## config.mk

```make
export PLATFORM = ihp-sg13g2
export DESIGN_NAME = fht_io_ctrl
export DESIGN_NICKNAME = d
export VERILOG_FILES = /design/src/rtl/fht_io_ctrl.sv
export SDC_FILE = /design/constraint.sdc
export NUM_CORES = 1
export LEC_CHECK = 0
export BUFFER_PORTS_ARGS = -buffer_cell sg13g2_buf_2
export CAP_MARGIN = 20
export CORE_ASPECT_RATIO = 1.4
export CORE_MARGIN = 20
export CORE_UTILIZATION = 52
export CTS_CLUSTER_DIAMETER = 50
export CTS_CLUSTER_SIZE = 4
export DETAILED_ROUTE_END_ITERATION = 16
export GPL_ROUTABILITY_DRIVEN = 0
export GPL_TIMING_DRIVEN = 0
export PLACE_DENSITY = 0.82
export SLEW_MARGIN = 5
export SYNTH_ARGS = -nofsm -noshare
export SYNTH_HDL_FRONTEND = slang
export SYNTH_SLANG_ARGS = --single-unit
```

## constraint.sdc

```tcl
create_clock -name iCLK -period 1.3 [get_ports iCLK]
set_clock_uncertainty 0.05 [all_clocks]
set_input_delay 0 -clock iCLK [delete_from_list [all_inputs] [get_ports iCLK]]
set_output_delay 0 -clock iCLK [all_outputs]
set_load 0.03 [all_outputs]
```

## src/rtl/fht_io_ctrl.sv

```systemverilog
// Frame I/O sequencer for an in-place FHT core: loads one frame into four
// interleaved banks, hands the banks to the core, then streams the result out.
//
// state  | meaning
// IDLE   | waiting for the first sample of a frame
// LOAD   | writing samples 1..N-1 into the banks
// START  | one-cycle start pulse, banks handed to the core
// RUN    | core owns the banks; wait for busy-then-ready
// UNLOAD | read banks in index order through a 2-entry output FIFO
module fht_io_ctrl #(
  parameter int A_BIT = 8,
  parameter int D_BIT = 16
) (
  input  logic             iCLK,
  input  logic             iRESET,
  input  logic             iIN_VALID,
  input  logic [D_BIT-1:0] iIN_DATA,
  output logic             oIN_READY,
  output logic             oWE,
  output logic [1:0]       oWR_BANK,
  output logic [A_BIT-1:0] oWR_ADDR,
  output logic [D_BIT-1:0] oWR_DATA,
  output logic [1:0]       oRD_BANK,
  output logic [A_BIT-1:0] oRD_ADDR,
  input  logic [D_BIT-1:0] iRD_DATA,
  output logic             oFHT_START,
  input  logic             iFHT_RDY,
  output logic             oBANK_OWNER,
  output logic             oOUT_VALID,
  output logic [D_BIT-1:0] oOUT_DATA,
  output logic             oOUT_LAST,
  input  logic             iOUT_READY,
  output logic             oBUSY
);

  localparam int K_BIT = A_BIT + 2;
  localparam logic [K_BIT-1:0] K_LAST = '1;

  typedef enum logic [2:0] {
    S_IDLE,
    S_LOAD,
    S_START,
    S_RUN,
    S_UNLOAD
  } state_t;

  state_t           state, state_nxt;
  logic [K_BIT-1:0] k, k_nxt;
  logic             arm, arm_nxt;
  logic             rd_done, rd_done_nxt;
  logic             rd_pend, rd_pend_last;

  logic [1:0][D_BIT-1:0] fifo_data;
  logic [1:0]            fifo_last;
  logic                  wr_ptr, rd_ptr;
  logic [1:0]            fifo_cnt;

  logic       in_ready;
  logic       in_xfer;
  logic       pop;
  logic       rd_issue;
  logic [2:0] occ_sum;

  assign in_ready = iRESET && ((state == S_IDLE) || (state == S_LOAD));
  assign in_xfer  = in_ready && iIN_VALID;
  assign pop      = (fifo_cnt != 2'd0) && iOUT_READY;
  assign occ_sum  = {1'b0, fifo_cnt} + {2'b00, rd_pend};

  // A pop in the same cycle frees one slot, so one more read may be in flight.
  assign rd_issue = (state == S_UNLOAD) && !rd_done &&
                    (pop ? (occ_sum < 3'd3) : (occ_sum < 3'd2));

  always_comb begin
    state_nxt   = state;
    k_nxt       = k;
    arm_nxt     = arm;
    rd_done_nxt = rd_done;
    case (state)
      S_IDLE: begin
        if (in_xfer) begin
          k_nxt     = k + 1'b1;
          state_nxt = S_LOAD;
        end
      end
      S_LOAD: begin
        if (in_xfer) begin
          if (k == K_LAST) begin
            k_nxt     = '0;
            state_nxt = S_START;
          end else begin
            k_nxt = k + 1'b1;
          end
        end
      end
      S_START: begin
        state_nxt = S_RUN;
      end
      S_RUN: begin
        if (!arm) begin
          if (!iFHT_RDY) arm_nxt = 1'b1;
        end else if (iFHT_RDY) begin
          arm_nxt   = 1'b0;
          state_nxt = S_UNLOAD;
        end
      end
      S_UNLOAD: begin
        if (rd_issue) begin
          if (k == K_LAST) begin
            k_nxt       = '0;
            rd_done_nxt = 1'b1;
          end else begin
            k_nxt = k + 1'b1;
          end
        end
        if (pop && fifo_last[rd_ptr]) begin
          rd_done_nxt = 1'b0;
          state_nxt   = S_IDLE;
        end
      end
      default: begin
        state_nxt   = S_IDLE;
        k_nxt       = '0;
        arm_nxt     = 1'b0;
        rd_done_nxt = 1'b0;
      end
    endcase
  end

  always_ff @(posedge iCLK or negedge iRESET) begin
    if (!iRESET) begin
      state   <= S_IDLE;
      k       <= '0;
      arm     <= 1'b0;
      rd_done <= 1'b0;
    end else begin
      state   <= state_nxt;
      k       <= k_nxt;
      arm     <= arm_nxt;
      rd_done <= rd_done_nxt;
    end
  end

  // Bank read data lands one cycle after the address, tagged with its last flag.
  always_ff @(posedge iCLK or negedge iRESET) begin
    if (!iRESET) begin
      rd_pend      <= 1'b0;
      rd_pend_last <= 1'b0;
      fifo_data    <= '0;
      fifo_last    <= '0;
      wr_ptr       <= 1'b0;
      rd_ptr       <= 1'b0;
      fifo_cnt     <= 2'd0;
    end else begin
      rd_pend      <= rd_issue;
      rd_pend_last <= rd_issue && (k == K_LAST);
      if (rd_pend) begin
        fifo_data[wr_ptr] <= iRD_DATA;
        fifo_last[wr_ptr] <= rd_pend_last;
        wr_ptr            <= ~wr_ptr;
      end
      if (pop) rd_ptr <= ~rd_ptr;
      fifo_cnt <= fifo_cnt + {1'b0, rd_pend} - {1'b0, pop};
    end
  end

  assign oIN_READY   = in_ready;
  assign oWE         = in_xfer;
  assign oWR_BANK    = k[1:0];
  assign oWR_ADDR    = k[K_BIT-1:2];
  assign oWR_DATA    = in_xfer ? iIN_DATA : '0;
  assign oRD_BANK    = (state == S_UNLOAD) ? k[1:0] : 2'b00;
  assign oRD_ADDR    = (state == S_UNLOAD) ? k[K_BIT-1:2] : '0;
  assign oFHT_START  = (state == S_START);
  assign oBANK_OWNER = (state == S_START) || (state == S_RUN);
  assign oOUT_VALID  = (fifo_cnt != 2'd0);
  assign oOUT_DATA   = fifo_data[rd_ptr];
  assign oOUT_LAST   = oOUT_VALID && fifo_last[rd_ptr];
  assign oBUSY       = (state != S_IDLE);

endmodule
```

# After elaboration in Yosys (flattened, before gate mapping)
# Cells that the tools add are included.
dict set report op_classes {
  add_sub_neg 4
  bitwise_logic 4
  n_reduce_logical 21
  n_mux 32
  n_eq_ne 14
  magnitude_cmp 5
}
# cell count
set op_table {}
lappend op_table {{$mux 16} 4}
lappend op_table {{$mux 10} 4}
lappend op_table {{$pmux 10 s4} 1}
lappend op_table {{$bwmux 32} 1}
lappend op_table {{$mux 3} 6}
lappend op_table {{$demux 16 s1} 1}
lappend op_table {{$pmux 3 s5} 1}
lappend op_table {{$add 10x1->10 const B} 1}
lappend op_table {{$eq 10x10->1 const B} 1}
lappend op_table {{$ne 2x2->1 const B} 5}
lappend op_table {{$logic_and 1x1->1} 9}
lappend op_table {{$mux 1} 8}
lappend op_table {{$mux 8} 1}
lappend op_table {{$reduce_or 4->1} 2}
lappend op_table {{$eq 3x2->1 const B} 2}
lappend op_table {{$lt 3x2->1 const B} 2}
lappend op_table {{$reduce_and 6->1} 1}
lappend op_table {{$lt 1x2->1 const B} 2}
lappend op_table {{$ne 2x1->1 const B} 2}
lappend op_table {{$not 1->1} 4}
lappend op_table {{$pmux 1 s2} 2}
lappend op_table {{$reduce_and 4->1} 1}
lappend op_table {{$add 2x1->3} 1}
lappend op_table {{$eq 3x1->1 const B} 1}
lappend op_table {{other kinds (16)} 17}
dict set report totals {
  register_bits 55
  elab_cells 92
  output_inout_bits 59
}

# Longest topological paths before layout
# Gate-level depths: netlist (run 1).
dict set report logic_depth {
  word_depth 7
  mapped_depth 7
}

# Least setup slack after synthesis (run 1)
# OpenSTA, ideal clock, no wires.
dict set report synth_timing {
  path_kind {flip-flop to flip-flop}
  start {register k[0]}
  end {register rd_done}
  slack_ns 0.089
  setup_time_ns 0.122
  t_arrival_ns 1.039
  stages_incl_launch_ff 6
  required_ns 1.128
  synth_period_minus_slack_ns 1.211
  cell_sequence {dfrbpq_1 > nand3_1 > nor4_2 > and3_1 > a21oi_2 > a21oi_2}
}
dict set report synth_via {
  elab_chain_len 3
}
# element line
set synth_lines {}
lappend synth_lines {{start: declaration} 48} ;# logic [K_BIT-1:0] k, k_nxt;
lappend synth_lines {{start signal: assignment} 137} ;# k <= k_nxt;
lappend synth_lines {{$eq 10x10->1} 108} ;# if (k == K_LAST) begin
lappend synth_lines {{$ne 3x1->1 (no source line)} n/a}
lappend synth_lines {{$reduce_and 3->1 (no source line)} n/a}
lappend synth_lines {{end signal: assignment} 139} ;# rd_done <= rd_done_nxt;
lappend synth_lines {{end: declaration} 50} ;# logic rd_done, rd_done_nxt;
# Every way passes these cells.
# A chain may end at the register's enable or synchronous reset.

# Final worst setup path (run 1)
dict set report layout_timing {
  start {register k[0]}
  end {register k[9]}
}
dict set report layout_via {
  elab_chain_len 4
}
# element line
set layout_lines {}
lappend layout_lines {{$add 10x1->10 or $eq 10x10->1 (tied branches)} n/a}
lappend layout_lines {{$mux 10} {87, 108}}
lappend layout_lines {{$mux 10 (on tied branches)} {86, 107}}
lappend layout_lines {{$pmux 10 s4 *} 78} ;# case (state)
# Mark *: on every way between the ends. The rest lies on a longest branch, timed or not. The select of a mux whose other input is x is not followed.

==> qor.csv, run 1 <==
metric,value,unit
Vias,2429,
filler-free cell count of the finished design,416,
register bit total from synthesis,55,
initial drt markers,107,
maximum number of pins on one net before global-route repair,9,
reported max-cap violation count,0,
"Worst Path Class, Setup",flop to flop,
endpoint class of the critical path,flop,
gr ovfl total,0,
final clock period utilization by the worst path,99.07,%
dominant cell type by area after synthesis,sg13g2_dfrbpq_1,
clock tree from TritonCTS,built,
setup violators final,0,
GRT Overall Usage,7.826,%
nets,454,
Post-synth top flop,sg13g2_dfrbpq_1,
summed instance area of the synthesized netlist,4982,µm²
Clk Tree Root Cell,sg13g2_buf_4,
leading post-synthesis cells by cell area,"sg13g2_dfrbpq_1, sg13g2_mux2_1, sg13g2_o21ai_1",
Buffers on Ports,95,
clock period minus worst slack,1288,ps
area used by multi-input combinational logic,2141,µm²
run status,completed,
area enclosed by the die boundary,19120,µm²
register area,2700,µm²
unrepaired setup endpoints after global routing,yes,
"Warnings, synthesis",1,
first-pass detailed-route iteration total,4,
# clock sinks,55,
most frequent cell after synthesis,sg13g2_dfrbpq_1,
Remaining DRCs,0,
"Clk pin slew, worst setup/hold paths",50,ps
number of cells in the design after placement,369,
Least-Margin Pin Slew,237.4,ps
power per standard cell area,545.4,nW/µm²
routed vias/inst,5.839,
initial antenna violation count,0,
worst-skew pair later-pin latency,230,ps
level count of the clock H-tree,3,
sequential share of the synthesized area,54.08,%
count of antenna-violating nets left after detailed routing,0,
via count of the first global-routing pass,2468,
number of buffers created by CTS,9,
Crit path arrival time,1350,ps
total nets after synthesis,288,
share of total power in the clock network,15.8,%
routed wire length,11160,µm
TAP cells,0,
initial core utilization,55.05,%
core box area,9050,µm²
reported leakage power,202.6,nW
synthesized instance count,251,
DPL Wire Length,8309,µm
type of the tightest min-delay check,input pin to async pin,
tightest slew margin relative to the limit,90.53,%
maximum fanout along the worst path,8,
Final Worst Setup Slack,12.10,ps
ports placed on the boundary,96,
Reg power frac,65.9,%
antenna diode count,0,
sort of element at the start of the critical path,flop,
die boundary height,155.8,µm
area share of the largest cell type after synthesis,54.08,%
area added between synthesis and finish,36.85,%
Max Clk Rate,0.7765,GHz
maximum clock insertion buffer count,2,
Gate power share,18.2,%
fin util,75.34,%
number of distinct standard cells referenced by the synthesized netlist,32,
most used standard cells in the synthesized netlist,"sg13g2_dfrbpq_1, sg13g2_mux2_1, sg13g2_o21ai_1",
post-synthesis average cell area,19.85,µm²
fin. max-slew vios,0,
number of core rows,29,
fill cell count,348,
Net Sw Power,0.0007531,W
final hold viol count,0,
cell-internal power,0.002966,W
max-fanout violation count,0,
required time of the critical path,1370,ps
global-route wire length before repair,16570,µm
switch share,20.25,%
worst vdd ir,5.356,mV
routed wire length per instance,26.82,µm
layout cell share with drive strength beyond 1,34.62,%
DP Worst Slack,-464.5,ps
x dimension of the die,122.7,µm
## layout make-up
type,count,area share (%)
Multi-Input combinational cell,177,31.40
Clock buffer,9,1.916
Inverter,6,0.4790
Timing Repair Buffer,155,24.45
Clock inverter,1,0.07983
Sequential cell,55,39.60
Buffer,13,2.076
## sequential cells by signal, summed over array words and instances, names as in the netlist
name          flops
state             3
arm               1
rd_pend_last      1
wr_ptr            1
rd_done           1
k                10
fifo_last         2
rd_ptr            1
fifo_cnt          2
rd_pend           1
fifo_data        32
## power by group through the flow
stage / registers, W / logic [W] / clock network [W]
CTS: 0.00245 / 0.000662 / 0.000610
floorplan: 0.00252 / 0.000297 / 0
finish: 0.00245 / 0.000678 / 0.000589
global placement: 0.00248 / 0.000560 / 0
detailed placement: 0.00248 / 0.000597 / 0
global route: 0.00246 / 0.000725 / 0.000665
## timing repair
item | in CTS | in global routing
pin swaps | 2 | 9
gates resized for setup | 22 | 23
hold buffers | 18 | 0
setup buffers | 7 | 12
hold endpoints to repair | 37 | 0
setup endpoints to repair | 46 | 44
## through the flow
step	cell area [µm²]	setup TNS [ps]	hold WS (ps)	total power, W
floorplan	4982	0	47.01	0.002819
global placement	5844	-8308	145.9	0.003038
detailed placement	6011	-5808	148.1	0.003075
CTS	6584	0	37.87	0.003721
global route	6819	-752.1	38.60	0.003849
finish	6819	0	43.76	0.003719
## per-layer routing
metal   global-route usage [%]  wire [µm]  up-vias
Metal1                       -          -     1249
Metal2                   20.55       6001     1107
Metal3                   11.96       4756       73
Metal4                       0        399        0
Metal5                       0          0        -
## critical path, stage by stage (launching register included)
cell and delay, ps:
sg13g2_dfrbpq_1 190, sg13g2_buf_2 120, sg13g2_nand3_1 180, sg13g2_nor4_2 250, sg13g2_buf_1 130, sg13g2_o21ai_1 80
sg13g2_o21ai_1 110, sg13g2_o21ai_1 60
## cells by family after synthesis
kind of cell | after synthesis | synth area share [%]
AO/OA/AOI/OAI | 43 | 8.412
AND/OR/NAND/NOR | 80 | 14.97
flip-flops | 55 | 54.08
XOR/XNOR | 3 | 0.8740
buffers and inverters | 19 | 3.095
multiplexers | 51 | 18.57
## worst paths after layout
check / slack (ps) / cells after the start / from / to
max reg2reg: 10 / 7 / k[0]$_DFFE_PN0P_ / k[9]$_DFFE_PN0P_
min reg2reg: 240 / 1 / k[0]$_DFFE_PN0P_ / k[0]$_DFFE_PN0P_
max in group asynchronous: 850 / 3 / iRESET / fifo_data[1]$_DFFE_PN0P_
min in group iCLK: 100 / 5 / iIN_VALID / state[0]$_DFFE_PN0P_
max: 10 / 7 / k[0]$_DFFE_PN0P_ / k[9]$_DFFE_PN0P_
min: 40 / 2 / iRESET / k[4]$_DFFE_PN0P_
## cells in the final DEF, fill, tap and decap left out, drive strengths merged, types with 2 or more instances in the layout
master	n
nand2	8
a21o	3
inv	7
nand3	6
xnor2	2
dlygate4sd3	18
o21ai	33
mux2	51
and2	28
nor3	5
or2	3
nand2b	12
buf	159
a21oi	6
nor2b	5
dfrbpq	55
nor2	7
(Power assumes the default switching activity.)
==> run 2, diff against run 1 <==
GPL_TIMING_DRIVEN = unset   (was 0)
==> run 2 against run 1 <==
  * Sequential power is essentially flat
  * Register-to-register slack gained 110 ps
  * First-iteration DRC count shrank 23%
  * Clock power is essentially flat
  * Final area shrank 4.9%
  * Critical path depth grew 2
  * Non-clock buffer count shrank 17
  * Worst hold slack lost 24 ps
  * Maximum frequency grew 7.6%
  * Flip-flop and latch count is the same
  * Clock-buffer cell count is the same
==> qor.csv, run 2 (synthesized netlist as in run 1, its figures left out) <==
metric,value,unit
routed wire length per instance,26.03,µm
fraction of Metal2 tracks used by global routing,20.48,%
nets,437,
reported max-cap violation count,0,
DPL Wire Length,8286,µm
Metal4 capacity usage during global routing,0,%
setup violators final,0,
# clock sinks,55,
"critical path, cell by cell",dlygate4sd3_1 -> buf_2 -> nand3b_1 -> buf_1 -> nor2_2 -> buf_1 -> buf_1 -> and2_1 -> buf_2,
initial core utilization,55.05,%
initial drt markers,82,
sort of element at the start of the critical path,input pin,
max reg flops,32,
Clk Tree Root Cell,sg13g2_buf_4,
routed vias/inst,5.682,
level count of the clock H-tree,3,
fill cell count,397,
Crit path arrival time,1150,ps
Bufs and invs on worst path,6,
global-route wire length before repair,16210,µm
area used by multi-input combinational logic,2134,µm²
fin. max-slew vios,0,
tightest slew margin relative to the limit,90.67,%
required time of the critical path,1250,ps
number of core rows,29,
Remaining DRCs,0,
run status,completed,
registers with the most flip-flops,"fifo_data: 32 flops, k: 10 flops, state: 3 flops",
Buffers on Ports,95,
destination of the worst register-to-register timing path,state[1]$_DFFE_PN0P_,
type of the tightest min-delay check,input pin to flop,
grt peak-use layer,Metal2,
register-to-register setup slack,120,ps
maximum number of pins on one net before global-route repair,9,
antenna diode count,0,
power per standard cell area,565.4,nW/µm²
Fin Setup TNS,0,ps
Setup crit start,iRESET,
worst-skew pair later-pin latency,230,ps
clock period minus worst slack,1197,ps
area added between synthesis and finish,30.08,%
layout cell share with drive strength beyond 1,30.58,%
core box area,9050,µm²
"leading cell type in the layout, fill and taps excluded",sg13g2_buf_2,
worst vdd ir,5.045,mV
length in cells of the worst reg-to-reg path,5,
unrepaired setup endpoints after global routing,no,
"Worst Path Class, Setup",input pin to primary output,
routed wire length,10390,µm
register area,2696,µm²
Crit Reg-Reg Startpoint,k[3]$_DFFE_PN0P_,
gr ovfl total,0,
"commonest cells after routing, fill and taps aside","sg13g2_buf_2, sg13g2_dfrbpq_1, sg13g2_mux2_1",
max-fanout violation count,0,
Stages on worst setup path,9,
clock tree from TritonCTS,built,
x dimension of the die,122.7,µm
register containing the most flip-flops in the final layout,fifo_data,
final hold viol count,0,
reported leakage power,212.8,nW
crit path capture,oWR_DATA[2],
maximum fanout along the worst path,6,
Least-Margin Pin Slew,234.0,ps
via count of the first global-routing pass,2374,
"Max stage delay cell, worst path",sg13g2_dlygate4sd3_1,
most repeated library cell on the critical path,sg13g2_buf_1,
maximum clock insertion buffer count,2,
Final Power,0.003664,W
first-pass detailed-route iteration total,4,
ports placed on the boundary,96,
number of buffers created by CTS,9,
kind of cell adding the most delay to the critical path,buffers and inverters,
initial antenna violation count,0,
endpoint class of the critical path,primary output,
count of antenna-violating nets left after detailed routing,0,
TAP cells,0,
Vias,2267,
Metal3 layer usage reported by global route,11.61,%
"Clk pin slew, worst setup/hold paths",50,ps
area enclosed by the die boundary,19120,µm²
delay contributed by the slowest stage of the critical path,340,ps
GRT Overall Usage,7.709,%
Max Clk Rate,0.8354,GHz
final clock period utilization by the worst path,92.08,%
die boundary height,155.8,µm
-- run 2: changes by cell type in the layout (fill, tap and decap cells not counted), sizes merged --
cell,previous run,this run
buf,159,141
dlygate4sd3,18,19
-- run 2: power by group --
group	switching [W]	internal, W
Clock	0.000331	0.000257
Combinational	0.000330	0.000290
Sequential	0.0000767	0.00238
Total	0.000737	0.00293
-- run 2: worst min path at each step --
stage / start / endpoint / slack [ps] / cells after the start
after global routing: iIN_VALID / state[0]$_DFFE_PN0P_ / 20 / 4
after floorplan: iRESET / arm$_DFFE_PN0N_ / 50 / 0
final: iIN_VALID / state[0]$_DFFE_PN0P_ / 20 / 4
after CTS: iIN_VALID / state[0]$_DFFE_PN0P_ / 20 / 4
after global placement: iRD_DATA[10] / fifo_data[10]$_DFFE_PN0P_ / 150 / 2
after detailed placement: iRD_DATA[0] / fifo_data[0]$_DFFE_PN0P_ / 150 / 2
-- run 2: what timing repair did --
item | 4_1_cts | 5_1_grt
hold buffers | 19 | 0
setup buffers | 2 | 1
pin swaps | 1 | 0
setup endpoints to repair | 8 | 24
endpoints found under the hold margin | 38 | 0
gates resized for setup | 2 | 5
-- run 2: per-layer routing --
metal / vias to the layer above / wire length (µm)
Metal1: 1210 / -
Metal2: 1003 / 5577
Metal3: 50 / 4605
Metal4: 4 / 195
Metal5: - / 7
-- run 2: metrics by stage --
step	instance area [µm²]	worst slack, ps	hold WS, ps	cells	utilization, %
after floorplan	4982	89.27	47.01	251	-
after global placement	5986	151.9	146.3	367	66.14
after detailed placement	5986	110.4	148.5	367	66.14
after CTS	6452	44.57	22.53	398	71.29
after global routing	6481	3.886	19.76	399	71.61
final	6481	103.0	19.69	399	71.61
-- run 2: area by class of cell --
cell class                      count  area share [%]
Sequential cell                    55           41.60
Clock buffer                        9           2.016
Inverter                            6          0.5039
Timing Repair Buffer              151           22.87
Clock inverter                      1         0.08399
Multi-Input combinational cell    177           32.92
-- run 2: worst reg2reg max path, stage by stage (launching register included) --
cell and delay [ps]:
sg13g2_dfrbpq_1 230, sg13g2_nand3_1 210, sg13g2_nor4_2 210, sg13g2_buf_1 140
sg13g2_nand4_1 120, sg13g2_a21oi_1 100
==> run 3, diff against run 2 <==
CORE_ASPECT_RATIO = 1.2   (was 1.4)
RECOVER_POWER = 50   (was unset)
==> run 3 against run 2 <==
  * Routed wire length rose by 1.4%
  * Global-route usage is 0.11 points lower
  * Clock-buffer cell count unchanged
  * Cell count increased by 0.50%
  * Largest cell class unchanged
  * Largest power group unchanged
  * Highest routed layer is now Metal4
==> qor.csv, run 3 (synthesized netlist as in run 1, its figures left out) <==
metric,value,unit
Max Clk Rate,0.8169,GHz
Net Sw Power,0.0007506,W
Crit path arrival time,1280,ps
area enclosed by the die boundary,19040,µm²
run status,completed,
length in cells of the worst reg-to-reg path,7,
number of buffers created by CTS,9,
antenna diode count,0,
worst-skew pair later-pin latency,230,ps
fill cell count,433,
cell-internal power,0.002919,W
Crit Reg-Reg Startpoint,fifo_cnt[0]$_DFF_PN0_,
GRT Overall Usage,7.599,%
final hold viol count,0,
wire length on Metal4,133,µm
via count of the first global-routing pass,2451,
maximum fanout along the worst path,6,
number of core rows,27,
type of the tightest min-delay check,input pin to async pin,
register-to-register setup slack,80,ps
tightest slew margin relative to the limit,90.15,%
Fin Setup TNS,0,ps
nets,439,
clock period minus worst slack,1224,ps
routed wire length per instance,26.27,µm
"commonest cells after routing, fill and taps aside","sg13g2_buf_2, sg13g2_dfrbpq_1, sg13g2_mux2_1",
setup violators final,0,
Least-Margin Pin Slew,247.0,ps
Buffers on Ports,95,
fin. max-slew vios,0,
routed length on Metal2,5537,µm
core box area,9063,µm²
global-route wire length before repair,16210,µm
final clock period utilization by the worst path,94.16,%
Gate power share,16.7,%
total Metal3 wirelength after detailed routing,4864,µm
"leading cell type in the layout, fill and taps excluded",sg13g2_buf_2,
Remaining DRCs,0,
x dimension of the die,129.4,µm
maximum number of pins on one net before global-route repair,9,
initial drt markers,108,
max reg flops,32,
register containing the most flip-flops in the final layout,fifo_data,
Vias,2272,
max-fanout violation count,0,
initial antenna violation count,0,
clock tree from TritonCTS,built,
"Worst Path Class, Setup",flop to flop,
TAP cells,0,
register area,2698,µm²
required time of the critical path,1360,ps
sort of element at the start of the critical path,flop,
endpoint class of the critical path,flop,
"Clk pin slew, worst setup/hold paths",50,ps
share of total power in the clock network,16.2,%
die boundary height,147.2,µm
area added between synthesis and finish,29.72,%
worst vdd ir,5.394,mV
DPL Wire Length,8171,µm
count of antenna-violating nets left after detailed routing,0,
Clk Tree Root Cell,sg13g2_buf_4,
unrepaired setup endpoints after global routing,no,
filler-free cell count of the finished design,401,
gr ovfl total,0,
# clock sinks,55,
routed vias/inst,5.666,
number of cells in the design after placement,367,
routed wire length,10540,µm
area used by multi-input combinational logic,2132,µm²
Reg power frac,67.1,%
layout cell share with drive strength beyond 1,26.43,%
top routing layer used,Metal4,
destination of the worst register-to-register timing path,k[1]$_DFFE_PN0P_,
first-pass detailed-route iteration total,4,
registers with the most flip-flops,"fifo_data: 32 flops, k: 10 flops, state: 3 flops",
level count of the clock H-tree,3,
maximum clock insertion buffer count,2,
reported leakage power,204.6,nW
switch share,20.45,%
initial core utilization,54.97,%
ports placed on the boundary,96,
power per standard cell area,567.9,nW/µm²
reported max-cap violation count,0,
run 3: layer usage:
layer / GRT usage [%] / vias to the layer above
Metal4: 0.07225 / 0
Metal2: 18.45 / 1027
Metal1: - / 1212
Metal3: 12.44 / 33
Metal5: 0 / -
run 3: critical path: stages, from the launching register on:
cell	delay (ps)
sg13g2_dfrbpq_1	210
sg13g2_nor2b_1	180
sg13g2_nor3_1	70
sg13g2_nor3_1	150
sg13g2_buf_1	160
sg13g2_buf_2	140
sg13g2_o21ai_1	80
sg13g2_o21ai_1	50
run 3: cell type report:
type / instances / area share (%)
flip-flops and latches: 55 / 41.75
multi-input cells: 177 / 32.99
repair buffers: 153 / 22.66
clock buffers: 9 / 2.021
inverters: 6 / 0.5053
clock inverters: 1 / 0.08422
run 3: what timing repair did:
action                                 CTS  global route
endpoints found under the hold margin   37             0
setup endpoints to repair                0            32
setup buffers                            0             4
gates resized for setup                  0             6
hold buffers                            20             0
run 3: through the flow:
step                instance area [µm²]  power (W)  utilization (%)  hold slack, ps  setup WS, ps
floorplan                          4982   0.002819                -           47.01         89.27
global placement                   5986   0.003057            66.05           145.5         113.9
detailed placement                 5986   0.003073            66.05           151.2         40.54
CTS                                6448   0.003689            71.15           43.80         14.24
global route                       6463   0.003792            71.31           90.69         7.379
finish                             6463   0.003670            71.31           84.27         75.91
run 3: worst max-delay path by stage:
stage / cells past startpoint / end / start / slack (ps)
after floorplan: 5 / rd_done$_DFFE_PN0P_ / k[0]$_DFFE_PN0P_ / 90
after global placement: 7 / k[0]$_DFFE_PN0P_ / state[1]$_DFFE_PN0P_ / 110
after detailed placement: 7 / k[1]$_DFFE_PN0P_ / state[1]$_DFFE_PN0P_ / 40
after CTS: 7 / k[1]$_DFFE_PN0P_ / state[1]$_DFFE_PN0P_ / 10
after global routing: 7 / k[5]$_DFFE_PN0P_ / fifo_cnt[0]$_DFF_PN0_ / 7
final: 7 / k[1]$_DFFE_PN0P_ / fifo_cnt[0]$_DFF_PN0_ / 80
run 3: power groups by stage:
| stage | combinational (W) | sequential, W | clock, W |
|---|---|---|---|
| after floorplan | 0.000297 | 0.00252 | 0 |
| after detailed placement | 0.000580 | 0.00249 | 0 |
| after CTS | 0.000619 | 0.00246 | 0.000607 |
| final | 0.000612 | 0.00246 | 0.000594 |
| after global routing | 0.000656 | 0.00247 | 0.000661 |
| after global placement | 0.000572 | 0.00248 | 0 |
